Note: the PDK is modified. The flow below ran on ASAP7 with modified .lib files, in which the cells' delays, pin capacitances and power were randomly rescaled. The results are therefore not those of the original ASAP7. The other PDK files (.lef, .gds, wire RC) are unchanged.

[src/rtl/fetch_pkg.sv]
// Shared types and defaults for the instruction-fetch front end.
package fetch_pkg;

  localparam int DEF_XLEN = 32;
  localparam logic [DEF_XLEN-1:0] DEF_RESET_PC = 32'h8000_0000;
  localparam int ILEN_BYTES = 4;

  typedef struct packed {
    logic [31:0]         inst;
    logic [DEF_XLEN-1:0] pc;
    logic                err;
  } fetch_entry_t;

endpackage

[src/rtl/fetch_fifo.sv]
// Prefetch queue: synchronous FIFO of fetch entries with flush.
// Head is read straight from the entry registers (no bypass).
module fetch_fifo
  import fetch_pkg::*;
#(
  parameter int DEPTH = 4,
  localparam int AW = $clog2(DEPTH),
  localparam int CW = AW + 1
) (
  input  logic          clk_i,
  input  logic          rst_i,
  input  logic          flush_i,
  input  logic          push_i,
  input  fetch_entry_t  push_data_i,
  input  logic          pop_i,
  output fetch_entry_t  head_o,
  output logic          head_valid_o,
  output logic [CW-1:0] count_o
);

  localparam logic [AW:0] PTR_ONE = (AW+1)'(1);

  logic [AW:0]  wr_ptr_q, wr_ptr_d;
  logic [AW:0]  rd_ptr_q, rd_ptr_d;
  fetch_entry_t mem_q [DEPTH];
  fetch_entry_t mem_d [DEPTH];
  logic         full;

  // Pointers carry one extra wrap bit to tell full from empty.
  assign count_o      = wr_ptr_q - rd_ptr_q;
  assign full         = (wr_ptr_q[AW] != rd_ptr_q[AW]) &&
                        (wr_ptr_q[AW-1:0] == rd_ptr_q[AW-1:0]);
  assign head_valid_o = (count_o != '0);
  assign head_o       = mem_q[rd_ptr_q[AW-1:0]];

  always_comb begin
    mem_d    = mem_q;
    wr_ptr_d = wr_ptr_q;
    rd_ptr_d = rd_ptr_q;
    if (push_i) begin
      mem_d[wr_ptr_q[AW-1:0]] = push_data_i;
      wr_ptr_d = wr_ptr_q + PTR_ONE;
    end
    if (pop_i && head_valid_o) begin
      rd_ptr_d = rd_ptr_q + PTR_ONE;
    end
    if (flush_i) begin
      wr_ptr_d = '0;
      rd_ptr_d = '0;
    end
  end

  always_ff @(posedge clk_i or posedge rst_i) begin
    if (rst_i) begin
      wr_ptr_q <= '0;
      rd_ptr_q <= '0;
      for (int i = 0; i < DEPTH; i++) begin
        mem_q[i] <= '0;
      end
    end else begin
      wr_ptr_q <= wr_ptr_d;
      rd_ptr_q <= rd_ptr_d;
      mem_q    <= mem_d;
    end
  end

  always_ff @(posedge clk_i) begin
    if (!rst_i) begin
      assert (!(push_i && full && !flush_i))
        else $error("fetch_fifo: push while full");
    end
  end

endmodule

[src/rtl/fetch_prefetch_unit.sv]
// Free-running fetch front end: credit-limited requests, prefetch
// queue toward Decode, and redirect flushing of queue and in-flight data.
module fetch_prefetch_unit
  import fetch_pkg::*;
#(
  parameter int              XLEN            = DEF_XLEN,
  parameter logic [XLEN-1:0] RESET_PC        = DEF_RESET_PC,
  parameter int              QUEUE_DEPTH     = 4,
  parameter int              MAX_OUTSTANDING = 2
) (
  input  logic            clk_i,
  input  logic            rst_i,
  input  logic            enable_i,
  input  logic            redirect_i,
  input  logic [XLEN-1:0] redirect_pc_i,
  output logic            mem_req_valid_o,
  output logic [XLEN-1:0] mem_req_addr_o,
  input  logic            mem_req_ready_i,
  input  logic            mem_rsp_valid_i,
  input  logic [31:0]     mem_rsp_data_i,
  input  logic            mem_rsp_err_i,
  output logic            inst_valid_o,
  output logic [31:0]     inst_o,
  output logic [XLEN-1:0] inst_pc_o,
  output logic            inst_err_o,
  input  logic            inst_ready_i
);

  localparam int CW = $clog2(QUEUE_DEPTH) + 1;
  localparam logic [CW-1:0]   MAX_C   = CW'(MAX_OUTSTANDING);
  localparam logic [CW:0]     DEPTH_C = (CW+1)'(QUEUE_DEPTH);
  localparam logic [CW-1:0]   ONE     = CW'(1);
  localparam logic [XLEN-1:0] STEP    = XLEN'(ILEN_BYTES);
  localparam logic [XLEN-1:0] ALIGN   = ~XLEN'(ILEN_BYTES - 1);

  logic [XLEN-1:0] fetch_pc_q, fetch_pc_d;
  logic [XLEN-1:0] rsp_pc_q, rsp_pc_d;
  logic [CW-1:0]   out_q, out_d;
  logic [CW-1:0]   drop_q, drop_d;
  logic            halted_q, halted_d;
  logic            req_valid_q, req_valid_d;

  logic            fire;
  logic            push;
  logic            pop;
  logic            credit_ok;
  logic [CW-1:0]   count;
  logic [CW-1:0]   count_d;
  logic [CW:0]     credit_sum;
  logic            head_valid;
  fetch_entry_t    push_entry;
  fetch_entry_t    head;

  // A redirect withdraws the request in the same cycle it arrives.
  assign mem_req_valid_o = req_valid_q && !redirect_i;
  assign mem_req_addr_o  = fetch_pc_q;

  assign fire = mem_req_valid_o && mem_req_ready_i;
  assign pop  = head_valid && inst_ready_i && !redirect_i;
  assign push = mem_rsp_valid_i && !redirect_i && (drop_q == '0);

  always_comb begin
    push_entry.inst = mem_rsp_err_i ? 32'h0 : mem_rsp_data_i;
    push_entry.pc   = rsp_pc_q;
    push_entry.err  = mem_rsp_err_i;
  end

  always_comb begin
    fetch_pc_d = fetch_pc_q;
    rsp_pc_d   = rsp_pc_q;
    out_d      = out_q + CW'(fire) - CW'(mem_rsp_valid_i);
    drop_d     = drop_q;
    halted_d   = halted_q;
    count_d    = count + CW'(push) - CW'(pop);

    if (fire) begin
      fetch_pc_d = fetch_pc_q + STEP;
    end
    if (mem_rsp_valid_i && (drop_q != '0)) begin
      drop_d = drop_q - ONE;
    end
    if (push) begin
      rsp_pc_d = rsp_pc_q + STEP;
      if (mem_rsp_err_i) begin
        halted_d = 1'b1;
      end
    end

    if (redirect_i) begin
      fetch_pc_d = redirect_pc_i & ALIGN;
      rsp_pc_d   = redirect_pc_i & ALIGN;
      halted_d   = 1'b0;
      drop_d     = out_q - CW'(mem_rsp_valid_i);
      count_d    = '0;
    end

    // Credits are judged on next-state values so the registered
    // request never overcommits the queue.
    credit_sum = {1'b0, count_d} + {1'b0, out_d};
    credit_ok  = (out_d < MAX_C) && (credit_sum < DEPTH_C);

    if (req_valid_q && !fire && !redirect_i) begin
      req_valid_d = 1'b1;
    end else begin
      req_valid_d = enable_i && !halted_d && credit_ok;
    end
  end

  always_ff @(posedge clk_i or posedge rst_i) begin
    if (rst_i) begin
      fetch_pc_q  <= RESET_PC;
      rsp_pc_q    <= RESET_PC;
      out_q       <= '0;
      drop_q      <= '0;
      halted_q    <= 1'b0;
      req_valid_q <= 1'b0;
    end else begin
      fetch_pc_q  <= fetch_pc_d;
      rsp_pc_q    <= rsp_pc_d;
      out_q       <= out_d;
      drop_q      <= drop_d;
      halted_q    <= halted_d;
      req_valid_q <= req_valid_d;
    end
  end

  fetch_fifo #(
    .DEPTH (QUEUE_DEPTH)
  ) u_fifo (
    .clk_i        (clk_i),
    .rst_i        (rst_i),
    .flush_i      (redirect_i),
    .push_i       (push),
    .push_data_i  (push_entry),
    .pop_i        (pop),
    .head_o       (head),
    .head_valid_o (head_valid),
    .count_o      (count)
  );

  assign inst_valid_o = head_valid;
  assign inst_o       = head.inst;
  assign inst_pc_o    = head.pc;
  assign inst_err_o   = head.err;

endmodule
[config.mk]
export PLATFORM = asap7
export DESIGN_NAME = fetch_prefetch_unit
export DESIGN_NICKNAME = d
export VERILOG_FILES = /design/src/rtl/fetch_pkg.sv /design/src/rtl/fetch_fifo.sv /design/src/rtl/fetch_prefetch_unit.sv
export SDC_FILE = /design/constraint.sdc
export NUM_CORES = 1
export LEC_CHECK = 0
export BUFFER_PORTS_ARGS = -buffer_cell BUFx2_ASAP7_75t_R
export CAP_MARGIN = 15
export CORE_ASPECT_RATIO = 0.6
export CORE_MARGIN = 1.5
export CORE_UTILIZATION = 40
export CORNER = TC
export CTS_CLUSTER_DIAMETER = 40
export DETAILED_ROUTE_END_ITERATION = 10
export PLACE_DENSITY = 0.6
export SYNTH_ARGS = -nofsm -noshare
export SYNTH_HDL_FRONTEND = slang
export SYNTH_SLANG_ARGS = --single-unit
export TC_NLDM_LIB_FILES = /design/modified/asap7sc7p5t_AO_RVT_TT_nldm_211120.lib /design/modified/asap7sc7p5t_INVBUF_RVT_TT_nldm_220122.lib /design/modified/asap7sc7p5t_OA_RVT_TT_nldm_211120.lib /design/modified/asap7sc7p5t_SIMPLE_RVT_TT_nldm_211120.lib /design/modified/asap7sc7p5t_SEQ_RVT_TT_nldm_220123.lib
[constraint.sdc]
# times in ps, capacitances in fF
create_clock -name clk_i -period 4300 [get_ports clk_i]
set_clock_uncertainty 20 [all_clocks]
set_input_delay 860 -clock clk_i [delete_from_list [all_inputs] [get_ports clk_i]]
set_output_delay 860 -clock clk_i [all_outputs]
set_load 10 [all_outputs]
[asap7_excerpts/config.mk]
# Excerpt of asap7/config.mk
# The design's config.mk overrides what is set with ?=.
export DONT_USE_CELLS          = *x1p*_ASAP7* *xp*_ASAP7*
export DONT_USE_CELLS          += SDF* ICG*
export IO_PLACER_H             ?= M4
export IO_PLACER_V             ?= M5
export MIN_ROUTING_LAYER       ?= M2
export MIN_CLK_ROUTING_LAYER   ?= M4
export MAX_ROUTING_LAYER       ?= M7
[asap7_excerpts/tech.lef]
# Excerpt of asap7/lef/asap7_tech_1x_201209.lef
LAYER M1
  TYPE ROUTING ;
  DIRECTION VERTICAL ;
  PITCH 0.036 ;
  WIDTH 0.018 ;
END M1
LAYER M2
  TYPE ROUTING ;
  DIRECTION HORIZONTAL ;
  WIDTH 0.018 ;
  PITCH 0.045 0.036 ;
END M2
LAYER M3
  TYPE ROUTING ;
  DIRECTION VERTICAL ;
  PITCH 0.036 ;
  WIDTH 0.018 ;
END M3
LAYER M4
  TYPE ROUTING ;
  DIRECTION HORIZONTAL ;
  PITCH 0.048 ;
  WIDTH 0.024 ;
END M4
LAYER M5
  TYPE ROUTING ;
  DIRECTION VERTICAL ;
  PITCH 0.048 ;
  WIDTH 0.024 ;
END M5
LAYER M6
  TYPE ROUTING ;
  DIRECTION HORIZONTAL ;
  PITCH 0.064 ;
  WIDTH 0.032 ;
END M6
LAYER M7
  TYPE ROUTING ;
  DIRECTION VERTICAL ;
  PITCH 0.064 ;
  WIDTH 0.032 ;
  TYPE ROUTING ;
  DIRECTION VERTICAL ;
END M7
# Excerpt of asap7/lef/asap7sc7p5t_28_R_1x_220121a.lef
SITE asap7sc7p5t
  CLASS CORE ;
  SIZE 0.054 BY 0.270 ;
END asap7sc7p5t
[asap7_excerpts/setRC.tcl]
# Excerpt of asap7/setRC.tcl
# Resistance in kohm and capacitance in fF, per um of wire. Final timing uses extracted values instead.
set_layer_rc -layer M2 -resistance 4.62311E-02 -capacitance 1.84542E-01
set_layer_rc -layer M3 -resistance 3.63251E-02 -capacitance 1.53955E-01
set_layer_rc -layer M4 -resistance 2.03083E-02 -capacitance 1.89434E-01
set_layer_rc -layer M5 -resistance 1.93005E-02 -capacitance 1.71593E-01
set_layer_rc -layer M6 -resistance 1.18619E-02 -capacitance 1.76146E-01
set_layer_rc -layer M7 -resistance 1.25311E-02 -capacitance 1.47030E-01
set_wire_rc -signal -resistance 3.23151E-02 -capacitance 1.73323E-01
set_wire_rc -clock -resistance 5.13971E-02 -capacitance 1.44549E-01
[asap7_excerpts/modified/cells.lib]
/* Modified .lib (not the original ASAP7 values) */
/* Excerpt of the modified library that the flow read. Cells: for some kinds of gate, the type with
   the most total area after synthesis of the first run. Some cells of the worst setup path after
   layout of the first run are included. Some of that path's arcs have their delay table, with only
   the index points near the path's slews and loads. Further tables are examples, with their first
   few index points only. All files have the units and conditions of the first. Everything else is
   left out. */
/* /design/modified/asap7sc7p5t_AO_RVT_TT_nldm_211120.lib (modified) */
library (asap7sc7p5t_AO_RVT_TT_nldm_211120) {
  delay_model : table_lookup;
  capacitive_load_unit (1,ff);
  leakage_power_unit : "1pW";
  time_unit : "1ps";
  voltage_unit : "1V";
  nom_voltage : 0.7;
  lu_table_template (delay_template_7x7_x1) {
    variable_1 : input_net_transition;
    variable_2 : total_output_net_capacitance;
  }
  power_lut_template (power_template_7x7_x1) {
    variable_1 : input_transition_time;
    variable_2 : total_output_net_capacitance;
  }
  cell (AO21x1_ASAP7_75t_R) {
    area : 0.08748;
    leakage_power () {
      value : 298.479;
    }
    pin (Y) {
      direction : output;
      function : "(A1 * A2) + (B)";
      timing () {
        related_pin : "A1";
        timing_sense : positive_unate;
        timing_type : combinational;
        cell_rise (delay_template_7x7_x1) {
          index_1 ("5, 10");
          index_2 ("0.72, 1.44");
          values ( \
            "16.9968, 20.3328", \
            "18.1262, 21.4606" \
          );
        }
      }
      internal_power () {
        related_pin : "B";
        when : "(!A1 * !A2)";
        rise_power (power_template_7x7_x1) {
          index_1 ("5, 10, 20");
          index_2 ("0.72, 1.44, 2.88");
          values ( \
            "0.100061, 0.104075, 0.107361", \
            "0.0959429, 0.0997296, 0.103136", \
            "0.0919076, 0.0950991, 0.099398" \
          );
        }
      }
    }
    pin (A1) {
      direction : input;
      capacitance : 0.45594;
      rise_capacitance : 0.45594;
      fall_capacitance : 0.448933;
    }
    pin (A2) {
      direction : input;
      capacitance : 0.467416;
      rise_capacitance : 0.467416;
      fall_capacitance : 0.46708;
    }
    pin (B) {
      direction : input;
      capacitance : 0.468004;
      rise_capacitance : 0.462898;
      fall_capacitance : 0.468004;
    }
  }
}
/* /design/modified/asap7sc7p5t_INVBUF_RVT_TT_nldm_220122.lib (modified) */
library (asap7sc7p5t_INVBUF_RVT_TT_nldm_211120) {
  lu_table_template (delay_template_7x7_x1) {
    variable_1 : input_net_transition;
    variable_2 : total_output_net_capacitance;
  }
  cell (BUFx2_ASAP7_75t_R) {
    area : 0.0729;
    leakage_power () {
      value : 222.374;
    }
    pin (Y) {
      direction : output;
      function : "A";
      timing () {
        related_pin : "A";
        timing_sense : positive_unate;
        timing_type : combinational;
        cell_rise (delay_template_7x7_x1) {
          index_1 ("20, 40, 80, 160");
          index_2 ("5.76, 11.52");
          values ( \
            "47.9334, 65.4206", \
            "56.4268, 73.9889", \
            "67.8148, 85.4713", \
            "83.1396, 100.838" \
          );
        }
        cell_fall (delay_template_7x7_x1) {
          index_1 ("5, 10");
          index_2 ("2.88, 5.76");
          values ( \
            "32.7069, 40.7064", \
            "35.3015, 43.3019" \
          );
        }
      }
    }
    pin (A) {
      direction : input;
      capacitance : 0.395366;
      rise_capacitance : 0.395366;
      fall_capacitance : 0.39533;
    }
  }
  cell (INVx1_ASAP7_75t_R) {
    area : 0.04374;
    leakage_power () {
      value : 134.036;
    }
    pin (Y) {
      direction : output;
      function : "!A";
      timing () {
        related_pin : "A";
        timing_sense : negative_unate;
        timing_type : combinational;
        cell_rise (delay_template_7x7_x1) {
          index_1 ("5, 10, 20");
          index_2 ("0.72, 1.44");
          values ( \
            "10.9133, 15.5492", \
            "13.745, 18.3531", \
            "18.3173, 24.1244" \
          );
        }
      }
    }
    pin (A) {
      direction : input;
      capacitance : 0.533138;
      rise_capacitance : 0.533138;
      fall_capacitance : 0.532896;
    }
  }
}
/* /design/modified/asap7sc7p5t_OA_RVT_TT_nldm_211120.lib (modified) */
library (asap7sc7p5t_OA_RVT_TT_nldm_211120) {
  lu_table_template (delay_template_7x7_x1) {
    variable_1 : input_net_transition;
    variable_2 : total_output_net_capacitance;
  }
  cell (OAI21x1_ASAP7_75t_R) {
    area : 0.11664;
    leakage_power () {
      value : 203.123;
    }
    pin (Y) {
      direction : output;
      function : "(!A1 * !A2) + (!B)";
      timing () {
        related_pin : "A1";
        timing_sense : negative_unate;
        timing_type : combinational;
        cell_rise (delay_template_7x7_x1) {
          index_1 ("5, 10, 20");
          index_2 ("0.72, 1.44, 2.88");
          values ( \
            "13.0178, 16.6086, 23.7349", \
            "14.9292, 18.556, 25.7273", \
            "18.894, 22.709, 29.9052" \
          );
        }
      }
    }
    pin (A1) {
      direction : input;
      capacitance : 1.14577;
      rise_capacitance : 1.14577;
      fall_capacitance : 1.12996;
    }
    pin (A2) {
      direction : input;
      capacitance : 0.981072;
      rise_capacitance : 0.981072;
      fall_capacitance : 0.980995;
    }
    pin (B) {
      direction : input;
      capacitance : 1.28821;
      rise_capacitance : 1.28601;
      fall_capacitance : 1.28821;
    }
  }
}
/* /design/modified/asap7sc7p5t_SIMPLE_RVT_TT_nldm_211120.lib (modified) */
library (asap7sc7p5t_SIMPLE_RVT_TT_nldm_211120) {
  lu_table_template (delay_template_7x7_x1) {
    variable_1 : input_net_transition;
    variable_2 : total_output_net_capacitance;
  }
  power_lut_template (power_template_7x7_x1) {
    variable_1 : input_transition_time;
    variable_2 : total_output_net_capacitance;
  }
  cell (AND2x2_ASAP7_75t_R) {
    area : 0.08748;
    leakage_power () {
      value : 328.031;
    }
    pin (Y) {
      direction : output;
      function : "(A * B)";
      timing () {
        related_pin : "A";
        timing_sense : positive_unate;
        timing_type : combinational;
        cell_rise (delay_template_7x7_x1) {
          index_1 ("5, 10");
          index_2 ("1.44, 2.88");
          values ( \
            "24.527, 29.0497", \
            "26.0559, 30.565" \
          );
        }
      }
      internal_power () {
        related_pin : "B";
        rise_power (power_template_7x7_x1) {
          index_1 ("5, 10");
          index_2 ("1.44, 2.88, 5.76");
          values ( \
            "0.192607, 0.201326, 0.210255", \
            "0.188887, 0.197511, 0.206644" \
          );
        }
      }
    }
    pin (A) {
      direction : input;
      capacitance : 0.463993;
      rise_capacitance : 0.463993;
      fall_capacitance : 0.451299;
    }
    pin (B) {
      direction : input;
      capacitance : 0.505269;
      rise_capacitance : 0.504984;
      fall_capacitance : 0.505269;
    }
  }
  cell (FAx1_ASAP7_75t_R) {
    area : 0.20412;
    leakage_power () {
      value : 394.672;
    }
    pin (CON) {
      direction : output;
      function : "(!A * !B) + (!A * !CI) + (!B * !CI)";
      timing () {
        related_pin : "A";
        timing_sense : negative_unate;
        timing_type : combinational;
        cell_rise (delay_template_7x7_x1) {
          index_1 ("5, 10");
          index_2 ("0.72, 1.44, 2.88");
          values ( \
            "21.7608, 28.1443, 40.8414", \
            "23.5734, 30.0178, 42.6993" \
          );
        }
      }
    }
    pin (SN) {
      direction : output;
      function : "(A * B * !CI) + (A * !B * CI) + (!A * B * CI) + (!A * !B * !CI)";
    }
    pin (A) {
      direction : input;
      capacitance : 1.49811;
      rise_capacitance : 1.4951;
      fall_capacitance : 1.49811;
    }
    pin (B) {
      direction : input;
      capacitance : 1.6373;
      rise_capacitance : 1.63661;
      fall_capacitance : 1.6373;
    }
    pin (CI) {
      direction : input;
      capacitance : 1.22546;
      rise_capacitance : 1.22369;
      fall_capacitance : 1.22546;
    }
  }
  cell (NAND2x1_ASAP7_75t_R) {
    area : 0.08748;
    leakage_power () {
      value : 227.176;
    }
    pin (Y) {
      direction : output;
      function : "(!A) + (!B)";
      timing () {
        related_pin : "A";
        timing_sense : negative_unate;
        timing_type : combinational;
        cell_rise (delay_template_7x7_x1) {
          index_1 ("5, 10");
          index_2 ("0.72, 1.44");
          values ( \
            "9.02808, 11.6069", \
            "10.5205, 13.184" \
          );
        }
      }
    }
    pin (A) {
      direction : input;
      capacitance : 0.980281;
      rise_capacitance : 0.980281;
      fall_capacitance : 0.944431;
    }
    pin (B) {
      direction : input;
      capacitance : 0.980428;
      rise_capacitance : 0.978955;
      fall_capacitance : 0.980428;
    }
  }
  cell (NOR2x1_ASAP7_75t_R) {
    area : 0.08748;
    leakage_power () {
      value : 140.327;
    }
    pin (Y) {
      direction : output;
      function : "(!A * !B)";
      timing () {
        related_pin : "B";
        timing_sense : negative_unate;
        timing_type : combinational;
        cell_rise (delay_template_7x7_x1) {
          index_1 ("20, 40");
          index_2 ("2.88, 5.76, 11.52");
          values ( \
            "36.1104, 54.9375, 92.3004", \
            "46.5272, 65.877, 103.336" \
          );
        }
      }
    }
    pin (A) {
      direction : input;
      capacitance : 0.921251;
      rise_capacitance : 0.886644;
      fall_capacitance : 0.921251;
    }
    pin (B) {
      direction : input;
      capacitance : 0.935806;
      rise_capacitance : 0.935806;
      fall_capacitance : 0.933533;
    }
  }
  cell (OR2x2_ASAP7_75t_R) {
    area : 0.08748;
    leakage_power () {
      value : 367.956;
    }
    pin (Y) {
      direction : output;
      function : "(A) + (B)";
      timing () {
        related_pin : "A";
        timing_sense : positive_unate;
        timing_type : combinational;
        cell_rise (delay_template_7x7_x1) {
          index_1 ("5, 10");
          index_2 ("1.44, 2.88, 5.76");
          values ( \
            "20.5591, 24.3079, 31.0141", \
            "22.5194, 26.2859, 32.9952" \
          );
        }
      }
    }
    pin (A) {
      direction : input;
      capacitance : 0.415508;
      rise_capacitance : 0.406276;
      fall_capacitance : 0.415508;
    }
    pin (B) {
      direction : input;
      capacitance : 0.427026;
      rise_capacitance : 0.427026;
      fall_capacitance : 0.426038;
    }
  }
  cell (TIEHIx1_ASAP7_75t_R) {
    area : 0.04374;
    leakage_power () {
      value : 1.51692;
    }
    pin (H) {
      direction : output;
      function : "1";
    }
  }
  cell (XNOR2x2_ASAP7_75t_R) {
    area : 0.16038;
    leakage_power () {
      value : 376.094;
    }
    pin (Y) {
      direction : output;
      function : "(A * B) + (!A * !B)";
      timing () {
        related_pin : "A";
        timing_sense : positive_unate;
        timing_type : combinational;
        when : "B";
        cell_rise (delay_template_7x7_x1) {
          index_1 ("5, 10, 20");
          index_2 ("1.44, 2.88, 5.76");
          values ( \
            "34.4099, 40.2171, 50.1898", \
            "36.2242, 42.0306, 52.0053", \
            "39.7568, 45.544, 55.4816" \
          );
        }
      }
    }
    pin (A) {
      direction : input;
      capacitance : 0.748944;
      rise_capacitance : 0.745663;
      fall_capacitance : 0.748944;
    }
    pin (B) {
      direction : input;
      capacitance : 0.724068;
      rise_capacitance : 0.724068;
      fall_capacitance : 0.643543;
    }
  }
}
/* /design/modified/asap7sc7p5t_SEQ_RVT_TT_nldm_220123.lib (modified) */
library (asap7sc7p5t_SEQ_RVT_TT_nldm_220123) {
  lu_table_template (delay_template_7x7) {
    variable_1 : input_net_transition;
    variable_2 : total_output_net_capacitance;
  }
  power_lut_template (passive_power_template_7x1) {
    variable_1 : input_transition_time;
  }
  cell (DFFASRHQNx1_ASAP7_75t_R) {
    area : 0.37908;
    leakage_power () {
      value : 539.598;
    }
    pin (QN) {
      direction : output;
      function : "IQN";
      timing () {
        related_pin : "CLK";
        timing_sense : non_unate;
        timing_type : rising_edge;
        cell_rise (delay_template_7x7) {
          index_1 ("5, 10, 20");
          index_2 ("0.72, 1.44, 2.88");
          values ( \
            "67.1847, 73.9791, 85.1521", \
            "69.444, 76.2362, 87.4168", \
            "73.8396, 80.6545, 91.823" \
          );
        }
      }
    }
    pin (CLK) {
      direction : input;
      capacitance : 0.393464;
      rise_capacitance : 0.393464;
      fall_capacitance : 0.391932;
      internal_power () {
        when : "(!D * !RESETN * !SETN * !QN)";
        rise_power (passive_power_template_7x1) {
          index_1 ("5, 10");
          values ( \
            "0.301726, 0.298442" \
          );
        }
      }
    }
    pin (D) {
      direction : input;
      capacitance : 0.477427;
      rise_capacitance : 0.477427;
      fall_capacitance : 0.474942;
    }
    pin (RESETN) {
      direction : input;
      capacitance : 0.628821;
      rise_capacitance : 0.628821;
      fall_capacitance : 0.626725;
    }
    pin (SETN) {
      direction : input;
      capacitance : 0.917532;
      rise_capacitance : 0.915654;
      fall_capacitance : 0.917532;
    }
    ff (IQN,IQNN) {
      clear : "!SETN";
      clocked_on : "CLK";
      next_state : "!D";
      preset : "!RESETN";
    }
  }
}
# results with the modified .lib
Yosys cells after proc, flatten, opt, wreduce, memory -nomap -nowiden --
Index checks and enable logic that the tools add are counted.
Storage, ports and cells: register bits after elaboration 338, bits of input ports 72, output and inout port bits 99, logic and storage cells 85
Operators by class: add/subtract/negate cells 12, $lt $le $gt $ge 5, mux-type cells 22, bitwise operators 2, reductions and logical operators 24
Operators with widths (count):
- 260-bit bitwise mux | 1
- 65-bit 2-to-1 mux | 3
- 32-bit 2-to-1 mux | 5
- 65-bit binary-select mux with 2-bit select | 1
- 65-bit demux with 2-bit select | 1
- 32-bit by 3-bit adder with 32-bit output (second input constant) | 2
- 3-bit 2-to-1 mux | 7
- 1-bit logical AND | 14
- 3-bit by 1-bit subtractor with 3-bit output | 3
- 2-bit nonzero test | 4
- 3-bit by 1-bit adder with 3-bit output | 2
- 3-bit by 1-bit adder with 3-bit output (second input constant) | 2
- 3-bit greater-or-equal comparator (second input constant) | 2
- 2-bit NOT with 3-bit output | 2
- 3-bit nonzero test | 2
- 3-bit by 3-bit adder with 4-bit output | 1
- 4-bit by 3-bit less-than comparator with 1-bit output (second input constant) | 1
- 1-bit 2-to-1 mux | 4
- 1-bit logical NOT | 3
- 3-bit logical NOT | 1
- 3-bit by 1-bit less-than comparator with 1-bit output (second input constant) | 1
- 3-bit by 2-bit less-than comparator with 1-bit output (second input constant) | 1
- 3-bit by 1-bit subtractor with 3-bit output (second input constant) | 1
- 3-bit subtractor | 1

Longest topological paths before layout --
Gate-level depths: netlist of the first run.
depth after elaboration 11, mapped depth 13, depth with buffers taken out 10

Hierarchy --
From an unflattened synthesis of the first run, not the netlist that was laid out.
Second synthesis, totals: cell total of the unflattened synthesis 1915, area, all modules 269.322 um^2
Modules (own cells, without submodules):
- fetch_fifo | times used 1, cells each 1391, area each 200.388 um^2, sequential area each 100.835 um^2
- fetch_prefetch_unit | times used 1, cells each 524, area each 68.934 um^2, sequential area each 25.777 um^2

Worst setup path after synthesis of the first run --
OpenSTA, ideal clock, no wires.
path kind input -> output, from input redirect_i, to output mem_req_valid_o, data arrival time 950.0 ps, required time 3420.0 ps, slack 2470.0 ps, stages 1, buffers on the path 0, cell sequence NOR2x1
Between the ends: cells in the longest elaborated chain, start to end 2
Ends and longest elaborated chain:
- start, declared | RTL line fetch_prefetch_unit.sv:14 | input logic redirect_i,
- 1-bit logical NOT | RTL line fetch_prefetch_unit.sv:55 | assign mem_req_valid_o = req_valid_q && !redirect_i;
- 1-bit logical AND | RTL line fetch_prefetch_unit.sv:55
- end, declared | RTL line fetch_prefetch_unit.sv:16 | output logic mem_req_valid_o,
Every way passes these cells.

Worst setup path after layout of the first run --
Same ends and word-level chain as after synthesis.

Cells and area after synthesis of the first run, for the excerpt's cell types --
Instances and area:
- DFFASRHQNx1 | count 326, total area 123.580 um^2
- AO21x1 | count 256, total area 22.395 um^2
- AND2x2 | count 186, total area 16.271 um^2
- BUFx2 | count 155, total area 11.300 um^2
- NOR2x1 | count 119, total area 10.410 um^2
- NAND2x1 | count 112, total area 9.798 um^2
- OAI21x1 | count 72, total area 8.398 um^2
- OR2x2 | count 80, total area 6.998 um^2
- INVx1 | count 118, total area 5.161 um^2
- XNOR2x2 | count 16, total area 2.566 um^2
- FAx1 | count 1, total area 0.204 um^2
- TIEHIx1 | count 1, total area 0.044 um^2
- types not in the excerpt (20) | count 353, total area 39.497 um^2
- all cells | count 1795, total area 256.623 um^2

Slew, load and delay along the final worst setup path of the first run --
Loads are pin plus wire capacitance. Wire resistance can move a delay away from a plain table lookup.
Launch: path kind input -> output, arrival at the input port 860.0 ps
Arcs:
- BUFx2 | timing arc A->Y, transitions fall->fall, wire delay to the input 0.0 ps, input transition 0.1 ps, output load 3.01 fF, arc delay 30.4 ps
- NOR2x1 | timing arc B->Y, transitions fall->rise, wire delay to the input 0.2 ps, input transition 22.9 ps, output load 3.81 fF, arc delay 43.4 ps
- BUFx2 | timing arc A->Y, transitions rise->rise, wire delay to the input 0.8 ps, input transition 78.2 ps, output load 10.32 fF, arc delay 80.5 ps
End of the path: data arrival time 1016.8 ps, required time 3420.0 ps, slack 2403.2 ps

# results with the modified .lib
==> run_results.csv, run 1 <==
group,metric,value,unit
worst_setup_path,cp-start-kind,"input port",
sta,fin_tns_setup,0,ps
die,boundaryPins,171,
sta,finalCritPeriodShare,44.1,%
die,dieHeight,22.6,um
worst_setup_path,cp_data_required_time,3420,ps
sta,slew_headroom,18.3,%
die,start_util,40.4,%
placed_design,gp_congestion,0.562,
global_route,grtUsagem2,22.5,%
clock_network,cts_tree,"done",
min_path,worstHoldPathType,"flip-flop to flip-flop",
global_route,use_m4,1.57,%
route,drt_wl_total,5.85,mm
sta,timing.fmax,0.527,GHz
synth,synth.distinct_cells,32,
clock_network,cts-root-buf,"BUFx8",
route,routed-via-count,17762,
power,power.total,0.434,mW
clock_network,hold_buffers,0,
route,route.m4.wl,477,um
synth,synth_flop_cell,"DFFASRHQNx1",
sta,hold_viol,0,
route,drtPass1Iterations,4,
synth,syn-instance-count,1795,
route,wl_m2,2.47,mm
clock_network,cts.path.max_buffers,3,
layout,n_antenna_cell,0,
route,ant_nets,0,
sta,setup_violations,0,
sta,fin_crit,1897,ps
die,core-area,635,sq um
die,die-area,807,sq um
power,p_leak,444,nW
synth,syn_area_per_cell,0.143,sq um
synth,yosysTopAreaCell,"DFFASRHQNx1",
worst_setup_path,worst-setup-path-type,"input port to output pin",
layout,nets,2238,
global_route,grt_max_degree,98,
placed_design,post-place-ws,2404,ps
layout,ff_latch_area,124,sq um
sta,rsz0062_at_grt,"no",
clock_network,clk_latency,139,ps
global_route,grt_pass1_vias,15873,
route,wire_per_inst,2.48,um
clock_network,cts_setup_buffers,0,
synth,synth.top_cells.by_area,"DFFASRHQNx1 (48%), AO21x1 (8.7%), AND2x2 (6.3%)",
clock_network,htreeDepth,1,
worst_setup_path,rr_worst_depth,11,
clock_network,clk_pin_slew,21,ps
global_route,grtUsagem3,16.4,%
route,drtIter0Drc,419,
placed_design,dp_cells,2321,
job,maxCapViolCount,0,
sta,tightest_slew,262,ps
sta,setup_slack,2403,ps
route,viasPerCell,7.53,
layout,final_cell_mix,"DFFASRHQNx1 (326), TIEHIx1 (326), AO21x1 (256)",
global_route,track_usage,8.55,%
synth,ys_ff_latch,326,
status,status,"finished, final reports clean",
layout,multi_input_area,115,sq um
route,wl_m3,2.73,mm
die,num_rows,72,
power,power_density,1510,nW/um^2
clock_network,cts_sinks,326,
sta,hold_ws,52.4,ps
synth,ys_seq_area_share,48.2,%
clock_network,cts-resized-gates,0,
layout,final_cells,2360,
global_route,grt-busiest-layer,"M2",
worst_setup_path,worstSetupEndpointType,"output pin",
layout,num-fill-cells,3244,
sta,slew_viol_final,0,
worst_setup_path,cp_max_fo,6,
min_path,hold_path_depth,1,
placed_design,io_buffer_count,164,
worst_setup_path,cp.arrival,1017,ps
clock_network,cts_inserted_buffers,22,
layout,post-route-util,45.3,%
synth,synth_warnings,1,
route,drc,0,
power,irDropWorstVdd,0.648,mV
layout,fin_area,287,sq um
global_route,gr-total-overflow,0,
layout,area_growth,12.0,%
die,die_width,35.7,um
layout,layout-drive-gt1-share,29.4,%
synth,synthArstFlopShare,100,%
synth,synth_area,257,sq um
placed_design,dpl.hpwl,3.56,mm
placed_design,dpl-instance-area,279,sq um
global_route,grt_pass1_wl,8.96,mm
synth,yosysTopAreaCellShare,48.2,%
## flip-flops by register name, indices dropped and copies added (netlist names)
signal / flops
u_fifo.mem_q: 252
req_valid_q: 1
u_fifo.rd_ptr_q: 3
rsp_pc_q: 30
halted_q: 1
out_q: 3
mem_req_addr_o: 30
drop_q: 3
u_fifo.wr_ptr_q: 3
## per-layer routing
metal	up-vias	part of all wire, %
M1	6322	-
M2	10259	42
M3	1006	47
M4	175	8.2
M5	0	3.0
M6	0	0
M7	-	0
## kinds of logic (layout without fill, tap and decap cells)
logic type | after synthesis | count (layout) | synth area share, %
compound gates | 563 | 563 | 22.7
fa+ha+maj | 1 | 1 | 0.0795
xor+xnor | 32 | 32 | 2.01
buf+inv | 287 | 343 | 6.90
simple gates | 584 | 584 | 20.2
flops | 326 | 326 | 48.2
other cells | 2 | 330 | 0.0341
## synthesized netlist by cell type, types with 19 or more instances
cell / count
DFFASRHQNx1: 326
AO21x1: 256
AND2x2: 186
BUFx2: 155
NOR2x1: 119
INVx1: 118
NAND2x1: 112
AOI21x1: 90
OR2x2: 80
OAI21x1: 72
OA211x2: 70
OA21x2: 43
OR3x1: 41
AND3x1: 19
## path summary, 6_finish.rpt
| kind | start | endpoint | slack, ps |
|---|---|---|---|
| min in group asynchronous | rst_i | u_fifo.mem_q[33]$_DFFE_PP0P_ | 765 |
| hold / removal | u_fifo.mem_q[133]$_DFFE_PP0P_ | u_fifo.mem_q[133]$_DFFE_PP0P_ | 52 |
| hold reg to reg | u_fifo.mem_q[133]$_DFFE_PP0P_ | u_fifo.mem_q[133]$_DFFE_PP0P_ | 52 |
| setup / recovery | redirect_i | mem_req_valid_o | 2403 |
| setup reg to reg | u_fifo.rd_ptr_q[1]$_DFFE_PP0P_ | u_fifo.rd_ptr_q[2]$_DFFE_PP0P_ | 3468 |
| max in group asynchronous | rst_i | u_fifo.mem_q[4]$_DFFE_PP0P_ | 3133 |
## where the power goes
group	switching (mW)	internal, mW
sequential	0.0175	0.116
clock	0.0292	0.0585
combinational	0.122	0.0906
## cell type report
class                           instances  area share (%)
Sequential cell                       326            43.0
Multi-Input combinational cell       1180            40.1
Timing Repair Buffer                  187            5.39
Tie cell                              330            5.02
Clock buffer                           29            2.61
Inverter                              118            1.85
Tap cell                              181            1.84
Clock inverter                          9           0.228
## worst max-delay path, cell delays in order
cell,delay [ps]
BUFx2,30
NOR2x1,43
BUFx2,81
Power figures use the tool's default switching activity.
==> run 2, diff against run 1 <==
ABC_AREA = 1   (was unset)
PLACE_DENSITY = 0.62   (was 0.6)
clock period = 1550 ps   (was 4300 ps; I/O delays follow)
# results with the modified .lib
==> run 2 against run 1 <==
Compared with the run above: clock-buffer cell count is 2 higher; critical path depth up 4; synthesized area is 3.9% higher; critical endpoint is now inst_pc_o[23].
==> run_results.csv, run 2 <==
group,metric,value,unit
route,drtPass1Iterations,4,
synth,ys_seq_area_share,46.3,%
sta,finalCritPeriodShare,62.5,%
sta,slew_headroom,17.5,%
status,status,"finished, final reports clean",
sta,fin_crit,968,ps
synth,synth_warnings,1,
synth,synth_flop_cell,"DFFASRHQNx1",
power,irDropWorstVdd,1.47,mV
placed_design,dp_cells,2483,
power,power_density,4240,nW/um^2
sta,rsz0062_at_grt,"no",
worst_setup_path,crit_path_top_delay_cell,"BUFx6f",
layout,final_common_cell,"AO21x1",
worst_setup_path,cp_max_fo,76,
sta,slew_viol_final,0,
worst_setup_path,cp_data_required_time,1220,ps
placed_design,gp_congestion,0.550,
power,pwr-share-seq,30.9,%
route,routed-via-count,18674,
route,route.m4.wl,554,um
clock_network,cts-resized-gates,0,
sta,timing.fmax,1.03,GHz
clock_network,cts_tree,"done",
clock_network,cts.path.max_buffers,3,
synth,yosysTopAreaCellShare,46.3,%
synth,synthArstFlopShare,100,%
die,boundaryPins,171,
layout,largest_register_ffs,252,
global_route,gr-total-overflow,0,
sta,hold_viol,0,
synth,synth_area,267,sq um
die,core-area,657,sq um
worst_setup_path,critical_path.cell_chain,"BUFx6f -> INVx4 -> BUFx6f -> AO21x1 -> AO21x1 -> NAND2x1 -> BUFx2",
job,maxCapViolCount,0,
power,p_sw_share,39.1,%
route,drc,0,
clock_network,cts-root-buf,"BUFx8",
layout,post-route-util,45.2,%
worst_setup_path,cp_top_family,"buffers and inverters",
clock_network,hold_buffers,0,
clock_network,htreeDepth,1,
synth,synth.top_cells.by_area,"DFFASRHQNx1 (46%), AO21x1 (15%), NAND2x1 (9.5%)",
route,drtIter0Drc,474,
worst_setup_path,worst-path-buf-inv,4,
global_route,grt_pass1_vias,16826,
synth,yosysTopAreaCell,"DFFASRHQNx1",
route,wl_m2,2.55,mm
clock_network,cts_sinks,326,
power,p_int,0.766,mW
sta,setup_slack,582,ps
die,dieHeight,23.0,um
clock_network,clk_latency,138,ps
clock_network,clk_pin_slew,22,ps
synth,syn_area_per_cell,0.138,sq um
synth,ys_ff_latch,326,
worst_setup_path,worstSetupEndpointType,"output pin",
worst_setup_path,cp.arrival,638,ps
clock_network,cts_inserted_buffers,22,
layout,final_cell_mix,"AO21x1 (466), DFFASRHQNx1 (326), TIEHIx1 (326)",
global_route,grt_pass1_wl,9.34,mm
sta,tightest_slew,264,ps
die,die_width,36.3,um
power,p_leak,429,nW
layout,n_antenna_cell,0,
worst_setup_path,max_stage_delay,106,ps
power,switching_power,0.492,mW
route,wire_per_inst,2.41,um
layout,final_cells,2523,
placed_design,dpl.hpwl,3.86,mm
placed_design,io_buffer_count,164,
synth,synth_common_cells,"AO21x1 (466), DFFASRHQNx1 (326), NAND2x1 (290)",
die,start_util,40.6,%
synth,synth.distinct_cells,41,
worst_setup_path,worst-setup-path-type,"flip-flop to output pin",
layout,nets,2397,
sta,setup_violations,0,
die,die-area,836,sq um
clock_network,cts_setup_buffers,0,
layout,area_growth,11.2,%
sta,fin_tns_setup,0,ps
global_route,track_usage,8.54,%
route,wl_m3,2.79,mm
min_path,worstHoldPathType,"flip-flop to flip-flop",
power,p_comb_share,49.5,%
layout,multi_input_area,122,sq um
route,drt_wl_total,6.07,mm
synth,yosysMostFrequentCell,"AO21x1",
worst_setup_path,cp-start-kind,"flip-flop",
layout,regMostFlops,"u_fifo.mem_q",
die,num_rows,73,
power,clkPwrFrac,19.6,%
layout,layout-drive-gt1-share,18.0,%
placed_design,post-place-ws,704,ps
route,ant_nets,0,
layout,num-fill-cells,3321,
global_route,grt_max_degree,102,
layout,ff_latch_area,124,sq um
synth,syn-instance-count,1932,
route,viasPerCell,7.40,
-- run 2: worst reg2reg max path, stage delays in order (launching register included) --
cell         delay (ps)
DFFASRHQNx1         117
NAND3x2              33
INVx3                23
NAND3x2              45
NOR2x2               47
NAND2x2              31
INVx5                49
BUFx6f              115
NOR2x1               85
AO21x1               26
-- run 2: cells by family after synthesis --
kind of cell             Yosys count  share of synthesized area (%)
buffers and inverters            312                           7.90
AO/OA/AOI/OAI                    662                           23.4
other                              2                         0.0328
flip-flops                       326                           46.3
XOR/XNOR                          18                           1.08
AND/OR/NAND/NOR                  611                           21.2
adder cells (fa/ha/maj)            1                         0.0765
-- run 2: per-layer routing --
layer / share of wire [%] / GRT usage (%)
M2: 42 / 22.4
M3: 46 / 16.3
M4: 9.1 / 1.69
M5: 2.9 / 1.48
M6: 0 / 0
M7: 0 / 0
-- run 2: final cells by class --
class / instances / share of cell area, %
clock buffer: 31 / 2.60
tap: 183 / 1.80
multi-input combinational: 1292 / 41.1
inverter: 169 / 2.72
tie: 330 / 4.87
timing repair buffer: 183 / 4.97
sequential: 326 / 41.7
clock inverter: 9 / 0.246
-- run 2: through the flow --
stage,power (mW),hold WS (ps),cell area (sq um)
2_1_floorplan,0.910,50.7,281
3_3_place_gp,1.02,53.2,288
3_5_place_dp,1.02,53.6,288
4_1_cts,1.27,53.0,297
5_1_grt,1.30,56.2,297
6_report,1.26,53.4,297
-- run 2: path summary, 6_finish.rpt --
check,start,end,slack [ps],depth (start not counted)
worst max-delay path,u_fifo.rd_ptr_q[0]$_DFFE_PP0P_,inst_pc_o[23],582,7
worst min-delay path,u_fifo.mem_q[224]$_DFFE_PP0P_,u_fifo.mem_q[224]$_DFFE_PP0P_,53,1
worst max register to register,drop_q[0]$_DFFE_PP0P_,u_fifo.mem_q[126]$_DFFE_PP0P_,932,9
worst min register to register,u_fifo.mem_q[224]$_DFFE_PP0P_,u_fifo.mem_q[224]$_DFFE_PP0P_,53,1
max in group asynchronous,rst_i,mem_req_addr_o[31]$_DFFE_PP1P_,1031,4
min in group asynchronous,rst_i,u_fifo.mem_q[42]$_DFFE_PP0P_,170,2
-- run 2: power by group through the flow --
| stage | sequential, mW | combinational (mW) | clock [mW] |
|---|---|---|---|
| 3_5_place_dp | 0.396 | 0.626 | 0 |
| 6_report | 0.388 | 0.623 | 0.247 |
| 3_3_place_gp | 0.395 | 0.624 | 0 |
| 4_1_cts | 0.388 | 0.629 | 0.250 |
| 5_1_grt | 0.392 | 0.649 | 0.258 |
| 2_1_floorplan | 0.391 | 0.518 | 0 |
==> run 3, diff against run 2 <==
ABC_AREA = 0   (was 1)
clock period = 865 ps   (was 1550 ps; I/O delays follow)
# results with the modified .lib
==> run 3 against run 2 <==
Compared with the run above: the run now ends with max-slew violations unresolved; largest cell class unchanged; final area is 2.6% lower; critical path type unchanged; die area shrank 3.4%; register-to-register slack got worse by 650 ps; critical endpoint is now inst_o[5].
==> run_results.csv, run 3 (synthesis gave the netlist of run 1 again) <==
group,metric,value,unit
route,drtIter0Drc,454,
global_route,grt_max_degree,101,
die,die-area,807,sq um
global_route,grt_pass1_wl,8.99,mm
route,routed-via-count,17832,
route,viasPerCell,7.52,
clock_network,hold_buffers,0,
layout,post-route-util,45.5,%
route,drtPass1Iterations,4,
worst_setup_path,cp_max_fo,24,
sta,setup_violations,0,
sta,fin_crit,811,ps
layout,largest_register_ffs,252,
layout,nets,2247,
layout,n_antenna_cell,0,
placed_design,gp_congestion,0.565,
layout,ff_latch_area,124,sq um
die,start_util,40.4,%
route,drc,0,
layout,regMostFlops,"u_fifo.mem_q",
status,status,"finished, violations left",
sta,slew_viol_final,73,
worst_setup_path,cp.arrival,618,ps
die,boundaryPins,171,
clock_network,clk_pin_slew,24,ps
route,drt_wl_total,5.90,mm
route,ant_nets,0,
layout,final_cells,2371,
die,core-area,635,sq um
clock_network,cts-resized-gates,0,
clock_network,cts-root-buf,"BUFx8",
die,num_rows,72,
layout,area_growth,12.6,%
sta,rsz0062_at_grt,"no",
sta,timing.fmax,1.23,GHz
power,irDropWorstVdd,4.42,mV
worst_setup_path,worst-setup-path-type,"flip-flop to output pin",
die,dieHeight,22.6,um
worst_setup_path,cp_data_required_time,672,ps
job,maxCapViolCount,0,
clock_network,cts_inserted_buffers,22,
placed_design,io_buffer_count,164,
global_route,grt_pass1_vias,15960,
sta,finalCritPeriodShare,93.8,%
layout,multi_input_area,115,sq um
worst_setup_path,cp-start-kind,"flip-flop",
power,power_density,7500,nW/um^2
placed_design,dp_cells,2331,
global_route,track_usage,8.59,%
sta,slew_headroom,-9.40,%
clock_network,cts.path.max_buffers,3,
route,wire_per_inst,2.49,um
layout,layout-drive-gt1-share,29.8,%
global_route,gr-total-overflow,0,
sta,hold_ws,34.9,ps
power,p_leak,451,nW
worst_setup_path,worstSetupEndpointType,"output pin",
min_path,worstHoldPathType,"input port to flip-flop",
status,violations,"max-slew violations",
layout,num-fill-cells,3196,
clock_network,cts_sinks,326,
sta,tightest_slew,350,ps
clock_network,cts_tree,"done",
placed_design,dpl.hpwl,3.72,mm
clock_network,clk_latency,142,ps
layout,final_cell_mix,"DFFASRHQNx1 (326), TIEHIx1 (326), AO21x1 (256)",
clock_network,cts_setup_buffers,0,
sta,hold_viol,0,
sta,fin_tns_setup,0,ps
clock_network,htreeDepth,1,
die,die_width,35.7,um
[run 3: changes by cell type in the layout (fill, tap and decap cells not counted), moves of 22 or more]
cell	change
NOR2x1	-97
NAND3x1	-22
OA21x2	-51
AND2x2	+171
OA211x2	+67
AO21x1	-210
AOI21x1	+69
OR2x2	+75
NAND2x1	-178
AO21x2	-27
INVx1	-30
OAI21x1	+43
[run 3: worst max-delay path: stages (launching register included)]
cell and delay [ps]:
DFFASRHQNx1 175, BUFx6f 89, BUFx6f 61, NAND2x1 12, OA211x2 44, AO21x1 24, BUFx2 56
[run 3: cell type report]
| class | instances | area share, % |
|---|---|---|
| Clock buffer | 27 | 2.53 |
| Clock inverter | 13 | 0.358 |
| Inverter | 118 | 1.87 |
| Multi-Input combinational cell | 1180 | 39.9 |
| Sequential cell | 326 | 42.8 |
| Tap cell | 181 | 1.83 |
| Tie cell | 330 | 5.00 |
| Timing Repair Buffer | 196 | 5.75 |
[run 3: path summary, 6_finish.rpt]
check,from,slack (ps),to,cells past startpoint
max in group asynchronous,rst_i,532,u_fifo.mem_q[75]$_DFFE_PP0P_,3
worst min register to register,u_fifo.mem_q[133]$_DFFE_PP0P_,53,u_fifo.mem_q[133]$_DFFE_PP0P_,1
worst max register to register,u_fifo.rd_ptr_q[1]$_DFFE_PP0P_,285,u_fifo.rd_ptr_q[2]$_DFFE_PP0P_,8
worst max-delay path,u_fifo.rd_ptr_q[1]$_DFFE_PP0P_,54,inst_o[5],6
min in group asynchronous,rst_i,40,u_fifo.mem_q[21]$_DFFE_PP0P_,2
worst min-delay path,redirect_pc_i[9],35,rsp_pc_q[9]$_DFFE_PP0P_,2
[run 3: metrics by stage]
step | instance area (sq um) | setup slack, ps | power, mW
after floorplan | 271 | 72.4 | 1.52
after global placement | 281 | 209 | 1.74
after detailed placement | 281 | 207 | 1.75
after CTS | 289 | 52.5 | 2.18
after global routing | 289 | 26.2 | 2.23
final | 289 | 53.9 | 2.17
[run 3: power breakdown]
group	switching (mW)	total, mW	internal [mW]
Combinational	0.606	1.06	0.454
Clock	0.151	0.440	0.290
Sequential	0.0882	0.666	0.577
Total	0.845	2.17	1.32
[run 3: metal layers]
layer  vias up  GRT usage (%)  wire length, um
M5           0           1.53              192
M3        1084           16.9             2790
M4         186           1.62              503
M1        6342              -                -
M2       10220           21.9             2420
M6           0              0                0
M7           -              0                0
